$ cat src/rtl/instr_fetch.sv
// Instruction fetch unit: FETCH/ISSUE handshake with imem, PC register and next-PC selection.
// Optional fetch timeout with sticky error flag is enabled by defining INSTR_FETCH_TIMEOUT_EN.
module instr_fetch #(
    parameter logic [31:0] RESET_PC = 32'h0000_0000
) (
    input  logic        clk,
    input  logic        rst,
    output logic        imem_req,
    output logic [31:0] imem_addr,
    input  logic        imem_ack,
    input  logic [31:0] imem_rdata,
    output logic [31:0] instr,
    output logic [5:0]  opcode,
    output logic        instr_valid,
    output logic [31:0] pc,
    output logic [31:0] pc_plus4,
    input  logic        branch,
    input  logic        zero,
    input  logic        mux_branch_jump,
    input  logic        stall,
    output logic        fetch_err
);

    typedef enum logic {
        S_FETCH = 1'b0,
        S_ISSUE = 1'b1
    } state_t;

    state_t      r_state;
    logic [31:0] r_pc;
    logic [31:0] r_instr;
    logic        r_imem_req;
    logic        r_instr_valid;
    logic        r_fetch_err;

    logic [31:0] w_pc_plus4;
    logic [31:0] w_branch_off;
    logic [31:0] w_next_pc;

`ifdef INSTR_FETCH_TIMEOUT_EN
    logic [7:0]  r_to_cnt;
`endif

    assign w_pc_plus4   = r_pc + 32'd4;
    assign w_branch_off = {{14{r_instr[15]}}, r_instr[15:0], 2'b00};

    // Next-PC select: jump has priority over a taken branch; all sums wrap modulo 2^32.
    always_comb begin
        w_next_pc = w_pc_plus4;
        if (!mux_branch_jump) begin
            w_next_pc = {w_pc_plus4[31:28], r_instr[25:0], 2'b00};
        end else if (branch && zero) begin
            w_next_pc = w_pc_plus4 + w_branch_off;
        end else begin
            w_next_pc = w_pc_plus4;
        end
    end

    // Fetch/issue state machine with all outputs registered alongside the state.
    always_ff @(posedge clk) begin
        if (rst) begin
            r_state       <= S_FETCH;
            r_pc          <= RESET_PC;
            r_instr       <= 32'h0000_0000;
            r_imem_req    <= 1'b1;
            r_instr_valid <= 1'b0;
            r_fetch_err   <= 1'b0;
`ifdef INSTR_FETCH_TIMEOUT_EN
            r_to_cnt      <= 8'd0;
`endif
        end else begin
            case (r_state)
                S_FETCH: begin
                    if (r_imem_req && imem_ack) begin
                        r_instr       <= imem_rdata;
                        r_state       <= S_ISSUE;
                        r_imem_req    <= 1'b0;
                        r_instr_valid <= 1'b1;
`ifdef INSTR_FETCH_TIMEOUT_EN
                        r_to_cnt      <= 8'd0;
`endif
                    end else begin
`ifdef INSTR_FETCH_TIMEOUT_EN
                        // A timeout drops the request for one cycle, then retries the same pc.
                        if (!r_imem_req) begin
                            r_imem_req <= 1'b1;
                        end else if (r_to_cnt == 8'd254) begin
                            r_fetch_err <= 1'b1;
                            r_imem_req  <= 1'b0;
                            r_to_cnt    <= 8'd0;
                        end else begin
                            r_to_cnt    <= r_to_cnt + 8'd1;
                        end
`else
                        r_imem_req <= 1'b1;
`endif
                    end
                end
                S_ISSUE: begin
                    if (!stall) begin
                        r_pc          <= w_next_pc;
                        r_state       <= S_FETCH;
                        r_imem_req    <= 1'b1;
                        r_instr_valid <= 1'b0;
                    end else begin
                        r_state       <= S_ISSUE;
                    end
                end
                default: begin
                    r_state       <= S_FETCH;
                    r_imem_req    <= 1'b1;
                    r_instr_valid <= 1'b0;
                end
            endcase
        end
    end

    assign imem_req    = r_imem_req;
    assign imem_addr   = r_pc;
    assign instr       = r_instr;
    assign opcode      = r_instr[31:26];
    assign instr_valid = r_instr_valid;
    assign pc          = r_pc;
    assign pc_plus4    = w_pc_plus4;
    assign fetch_err   = r_fetch_err;

endmodule

$ cat config.mk
export PLATFORM = ihp-sg13g2
export DESIGN_NAME = instr_fetch
export DESIGN_NICKNAME = d
export VERILOG_FILES = /design/src/rtl/instr_fetch.sv
export SDC_FILE = /design/constraint.sdc
export NUM_CORES = 1
export LEC_CHECK = 0
export BUFFER_PORTS_ARGS = -buffer_cell sg13g2_buf_2
export CORE_MARGIN = 20
export CORE_UTILIZATION = 60
export CTS_CLUSTER_SIZE = 6
export DETAILED_ROUTE_END_ITERATION = 6
export PLACE_DENSITY = 0.88
export SYNTH_ARGS = -nofsm -noshare
export SYNTH_HDL_FRONTEND = slang
export SYNTH_SLANG_ARGS = --single-unit
$ cat constraint.sdc
create_clock -name clk -period 4.45 [get_ports clk]
set_input_delay 0.2225 -clock clk [delete_from_list [all_inputs] [get_ports clk]]
set_output_delay 0.2225 -clock clk [all_outputs]
set_load 0.05 [all_outputs]
==> results of run 1 <==
## kinds of logic (layout without fill, tap and decap cells)
logic type                after synthesis  in the layout
muxes                                  28             28
DFF                                    65             65
xor gates and xnor gates               37             37
and+or+nand+nor                       377            377
buffers and inverters                 163            310
AOI/OAI and AO/OA                     197            197
other                                   2             72
## worst paths after layout
kind / start / to / cells past startpoint
worst max-delay path: imem_addr[4] / imem_addr[29] / 14
worst min-delay path: imem_rdata[2] / instr[2] / 3
worst max register to register: imem_addr[4] / imem_addr[29] / 14
worst min register to register: instr[29] / instr[29] / 2
## flip-flops by register name, indices dropped and copies added, names as in the netlist
| signal | count |
|---|---|
| instr | 32 |
| imem_addr | 30 |
| imem_req | 1 |
| instr_valid | 1 |
| r_state | 1 |
## tightest hold or removal path, delay by kind of cell
| family | cells | cell delay, ns |
|---|---|---|
| and+or+nand+nor | 1 | 0.03 |
| buffers and inverters | 1 | 0.06 |
| AOI/OAI and AO/OA | 1 | 0.05 |
## per-stage QoR
stage | cell area (µm²) | setup WS (ns)
after CTS | 12700 | 1.35
after global placement | 12300 | 1.50
after detailed placement | 12300 | 1.38
final | 12700 | 1.28
after global routing | 12700 | 0.964
after floorplan | 11300 | 1.66
## per-layer routing
metal	track usage	vias to the layer above	wire, µm
Metal5	0	-	34
Metal2	0.292	2883	13300
Metal4	0.000892	2	906
Metal1	-	3322	-
Metal3	0.188	163	12200
## power by group
part	switching [W]	internal (W)
Combinational	0.000196	0.0000817
Clock	0.000194	0.000281
Sequential	0.0000212	0.000825
Total	0.000411	0.00119
## final cells by class
| cell class | instances | area, µm² | share of cell area |
|---|---|---|---|
| clock buffers | 17 | 392 | 0.0308 |
| clock inverters | 15 | 81.6 | 0.00641 |
| flip-flops and latches | 65 | 3180 | 0.250 |
| repair buffers | 240 | 2050 | 0.161 |
| inverters | 38 | 214 | 0.0168 |
| multi-input cells | 639 | 6290 | 0.494 |
| tie cells | 72 | 523 | 0.0411 |
## placed cells by master, fill, tap and decap left out, drive strengths merged, types with 30 or more instances in the layout
master,count
a21oi,90
buf,257
nand2,130
inv,53
nand3,36
nor3,30
tiehi,65
dfrbpq,65
nor2,70
o21ai,63
==> flow_metrics.py, run 1 <==
metrics = {
    "placed_design": {
        "dp_hpwl_um": 21500,
        "dp_cells": 1054,
        "place_congestion": 0.589,
        "portBuffers": 168,
    },
    "sta": {
        "fin_setup_tns_ns": 0,
        "rsz0062_at_grt": "no",
        "fin_crit_ns": 3.17,
        "setup-violations-final": 0,
        "holdWs_ns": 0.0568,
        "finalCritPeriodShare": 0.713,
        "slew_headroom": 0.791,
        "worst_slew_pin_slew_ns": 0.525,
        "fmax_mhz": 315,
        "final_hold_viol_count": 0,
        "fanout_violations": 1,
        "maxSlewViolCount": 0,
        "skew_ns": 0.00599,
    },
    "status": {
        "violations": "max-fanout violations",
        "outcome": "finished, violations left",
    },
    "synth": {
        "synth_xor_area_frac": 0.0500,
        "yosysTopAreaCell": "dfrbpq_1",
        "yosys-mux-area-fraction": 0.0491,
        "synth-compound-area-share": 0.181,
        "netlist-cell-type-count": 42,
        "yosys-top-cells-count": "nand2_1, buf_1, a21oi_1",
        "synth.avg_cell_area_um2": 12.4,
        "synthSimpleGateAreaFrac": 0.305,
        "yosys-top-cells-area": "dfrbpq_1, nand2_1, a21oi_1, buf_1, o21ai_1",
        "synth_top_area_frac": 0.296,
        "synth-warning-count": 1,
        "seq_area_frac_synth": 0.296,
        "syn_area_mm2": 0.0108,
        "synth_cells": 869,
        "ys.flop_type": "dfrbpq_1",
        "yosysMostFrequentCell": "nand2_1",
        "synth_comb_area_leader": "simple AND/OR/NAND/NOR gates",
        "synth-seq-cells": 65,
    },
    "grt": {
        "grt_max_degree": 17,
        "overflow": 0,
        "grt_pass1_wl_um": 41600,
        "grt_pass1_vias": 6237,
        "antenna_found_initial": 0,
        "track_usage": 0.117,
    },
    "clock_tree": {
        "cts_sinks": 65,
        "cts_root_buf": "buf_4",
        "clock_latency_ns": 0.33,
        "cts_setup_buffers": 0,
        "cts-hold-fix-buffers": 0,
        "cts_tree": "done",
        "numCtsBuffers": 17,
        "cts_max_path_buffers": 2,
        "clk_pin_slew_worst_paths_ns": 0.04,
        "cts_resized": 0,
        "h-tree-depth": 4,
    },
    "floorplan": {
        "die_w_um": 174,
        "n_tap_cell": 0,
        "io_pins": 176,
        "core.rowCount": 34,
        "dieArea_mm2": 0.0302,
        "dieHeight_um": 174,
        "core_area_mm2": 0.0171,
        "start_util": 0.627,
    },
    "setup_path": {
        "start_kind": "flop",
        "crit_family": "simple AND/OR/NAND/NOR gates",
        "crit_type": "reg2reg",
        "critPathMaxFanout": 8,
        "ff2ff_setup_slack_ns": 1.28,
        "path_cells": "buf_1 > and4_2 > nand4_1 > nor4_2 > xnor2_1 > inv_4 > nand3_1 > nor4_1 > nand4_1 > and4_1 > nand4_1 > nor2b_1 > mux2_1 > mux2_1",
        "critical_path_buf_inv_count": 2,
        "crit_top_cell": "nand4_1",
        "worst_setup_path_end_kind": "flop",
        "slowest_delay_ns": 0.41,
        "slowest_stage": "nor4_2",
        "cp.arrival_ns": 3.39,
        "crit_required_ns": 4.66,
    },
    "final_layout": {
        "final_cells": 1086,
        "fillers": 885,
        "drive_above_1_share": 0.185,
        "antennaDiodeCount": 0,
        "nets": 1112,
        "final_core_util": 0.742,
        "area_growth_pct": 18.4,
    },
    "pwr": {
        "power.total_w": 0.00160,
        "vdd_drop_max_mv": 5.67,
        "p_leak_nw": 338,
        "power_density_mw_per_mm2": 126,
    },
    "detailed_routing": {
        "wirelength_um": 26500,
        "dr.pass1.iters": 5,
        "viasPerCell": 5.87,
        "wl_per_cell_um": 24.4,
        "ant_nets": 0,
        "drt_iter0_drc": 368,
        "num_vias": 6370,
        "drc": 0,
    },
    "run": {
        "drv_cap": 0,
    },
    "min_path": {
        "hold_class": "in2reg",
    },
}
No activity file was read; power rests on OpenSTA's default activity.
==> inputs of run 2 (changes only) <==
--- a/config.mk
+++ b/config.mk
@@ -7,10 +7,10 @@
 export LEC_CHECK = 0
 export BUFFER_PORTS_ARGS = -buffer_cell sg13g2_buf_2
 export CORE_MARGIN = 20
-export CORE_UTILIZATION = 60
+export CORE_UTILIZATION = 56
 export CTS_CLUSTER_SIZE = 6
 export DETAILED_ROUTE_END_ITERATION = 6
-export PLACE_DENSITY = 0.88
+export PLACE_DENSITY = 0.82
 export SYNTH_ARGS = -nofsm -noshare
 export SYNTH_HDL_FRONTEND = slang
 export SYNTH_SLANG_ARGS = --single-unit
==> constraint.sdc (replaced) <==
create_clock -name clk -period 3.2 [get_ports clk]
set_input_delay 0.16 -clock clk [delete_from_list [all_inputs] [get_ports clk]]
set_output_delay 0.16 -clock clk [all_outputs]
set_load 0.05 [all_outputs]
==> run 2 against run 1 <==
Net effect: the run still ends with max-fanout violations unresolved; flip-flop and latch count unchanged; die area up 5.5%; global-route usage down 0.074 points; final cell count up 3.2%; hold slack worse by 0.040 ns; sequential share of layout area down 0.98 points; combinational power up 47%; via count up 3.1%; first-iteration DRC count down 17%; count of clock-buffer cells in the layout unchanged; critical path type unchanged; largest power group unchanged.
==> flow_metrics.py, run 2 (synthesized netlist as in run 1, its figures left out) <==
metrics = {
    "final_layout": {
        "area_growth_pct": 23.2,
        "drive_above_1_share": 0.179,
        "final_common_cell": "buf_2",
        "layout_common_cells": "buf_2, nand2_1, a21oi_1",
        "antennaDiodeCount": 0,
        "design_area_mm2": 0.0132,
        "nets": 1147,
        "final_core_util": 0.724,
        "largest_reg_flops": 32,
    },
    "detailed_routing": {
        "num_vias": 6566,
        "wirelength_um": 28000,
        "dr.pass1.iters": 5,
        "drt_iter0_drc": 305,
        "ant_nets": 0,
        "wl_metal4_um": 1040,
        "viasPerCell": 5.86,
        "wirelength_metal2_um": 14100,
        "drc": 0,
        "wl_per_cell_um": 24.9,
        "wl_metal3_um": 12800,
    },
    "sta": {
        "maxSlewViolCount": 0,
        "skew_ns": 0.00535,
        "fin_setup_tns_ns": 0,
        "final_hold_viol_count": 0,
        "worst_slew_pin_slew_ns": 0.480,
        "slew_headroom": 0.809,
        "fanout_violations": 1,
        "finalCritPeriodShare": 0.923,
        "holdWs_ns": 0.0170,
        "fin_crit_ns": 2.96,
        "rsz0062_at_grt": "no",
        "setup-violations-final": 0,
        "fmax_mhz": 338,
        "setup_ws_ns": 0.245,
    },
    "floorplan": {
        "core_area_mm2": 0.0183,
        "core.rowCount": 35,
        "dieHeight_um": 179,
        "io_pins": 176,
        "dieArea_mm2": 0.0319,
        "start_util": 0.588,
        "n_tap_cell": 0,
        "die_w_um": 179,
    },
    "grt": {
        "antenna_found_initial": 0,
        "track_usage": 0.117,
        "grt_pass1_wl_um": 42900,
        "overflow": 0,
        "grt_pass1_vias": 6431,
        "grt_max_degree": 17,
    },
    "pwr": {
        "p_sw_w": 0.000583,
        "power_density_mw_per_mm2": 170,
        "p_sw_frac": 0.259,
        "power.share.clock": 0.295,
        "seq_power_share": 0.523,
        "internal_power_w": 0.00167,
        "power_frac_comb": 0.182,
        "p_leak_nw": 387,
        "vdd_drop_max_mv": 2.34,
    },
    "placed_design": {
        "dp_hpwl_um": 22000,
        "place_area_mm2": 0.0123,
        "place_congestion": 0.566,
        "portBuffers": 168,
        "pre_cts_ws_ns": 0.297,
    },
    "setup_path": {
        "r2r_start": "imem_addr[9]",
        "endpoint": "imem_addr[29]",
        "rr_worst_depth": 13,
        "start_kind": "flop",
        "crit_family": "simple AND/OR/NAND/NOR gates",
        "crit_required_ns": 3.42,
        "cp.arrival_ns": 3.17,
        "slowest_delay_ns": 0.32,
        "path_cells": "and4_2 > nand4_1 > buf_1 > nor2_2 > xnor2_1 > a22oi_1 > nor4_1 > nand4_1 > and4_1 > nand4_1 > nor2b_1 > mux2_1 > mux2_1",
        "crit_top_cell": "nand4_1",
        "critical_path_buf_inv_count": 1,
        "reg2reg_to": "imem_addr[29]",
        "crit_type": "reg2reg",
        "ff2ff_setup_slack_ns": 0.24,
        "startpoint": "imem_addr[9]",
        "crit_cells": 13,
        "critPathMaxFanout": 8,
        "slowest_stage": "xnor2_1",
        "worst_setup_path_end_kind": "flop",
    },
    "run": {
        "drv_cap": 0,
    },
    "clock_tree": {
        "numCtsBuffers": 17,
        "clk_pin_slew_worst_paths_ns": 0.03,
        "cts_tree": "done",
        "cts_root_buf": "buf_4",
        "clock_latency_ns": 0.34,
        "cts_max_path_buffers": 2,
        "cts_resized": 0,
        "h-tree-depth": 4,
        "cts-hold-fix-buffers": 28,
        "cts_setup_buffers": 0,
        "cts_sinks": 65,
    },
    "min_path": {
        "hp-start": "imem_rdata[15]",
        "hold_class": "in2reg",
    },
    "status": {
        "violations": "max-fanout violations",
        "outcome": "finished, violations left",
    },
}
-- run 2: cell types whose count changed in the layout (fill, tap and decap cells not counted), sizes merged --
cell         before  now
dlygate4sd3       0   29
buf             257  263
-- run 2: worst reg2reg max path: stages (launching register included) --
cell and delay, ns:
dfrbpq_1 0.27, and4_2 0.24, nand4_1 0.30, buf_1 0.18, nor2_2 0.14, xnor2_1 0.32
a22oi_1 0.19, nor4_1 0.20, nand4_1 0.23, and4_1 0.21, nand4_1 0.13, nor2b_1 0.14
mux2_1 0.18, mux2_1 0.14
-- run 2: final cells by class --
| class | count | area, µm² |
|---|---|---|
| sequential | 65 | 3180 |
| fill | 938 | 5040 |
| multi-input combinational | 639 | 6290 |
| tie | 72 | 523 |
| timing repair buffer | 275 | 2560 |
| clock inverter | 15 | 81.6 |
| clock buffer | 17 | 392 |
| inverter | 38 | 214 |
-- run 2: through the flow --
stage	power [W]	instances
floorplan	0.00146	939
global placement	0.00157	1060
detailed placement	0.00157	1060
CTS	0.00226	1120
global route	0.00234	1121
finish	0.00225	1121
-- run 2: how the worst min path moves through the flow --
stage                end  slack [ns]  cells past startpoint
2_1_floorplan   instr[0]        0.27                      2
4_1_cts        instr[13]       0.003                      3
3_5_place_dp   instr[28]        0.31                      2
3_3_place_gp   instr[31]        0.30                      2
5_1_grt        instr[16]      0.0001                      3
6_report       instr[15]        0.02                      3
-- run 2: power by group through the flow --
stage	clock, W	sequential (W)	combinational [W]
CTS	0.000674	0.00118	0.000406
detailed placement	0	0.00119	0.000383
global route	0.000713	0.00118	0.000444
floorplan	0	0.00123	0.000228
global placement	0	0.00119	0.000380
finish	0.000665	0.00118	0.000410
-- run 2: routing by layer --
layer | global-route usage | part of all wire | vias up
Metal5 | 0 | 0.00061 | -
Metal4 | 0.00186 | 0.037 | 2
Metal3 | 0.191 | 0.46 | 198
Metal2 | 0.284 | 0.50 | 2983
Metal1 | - | - | 3383
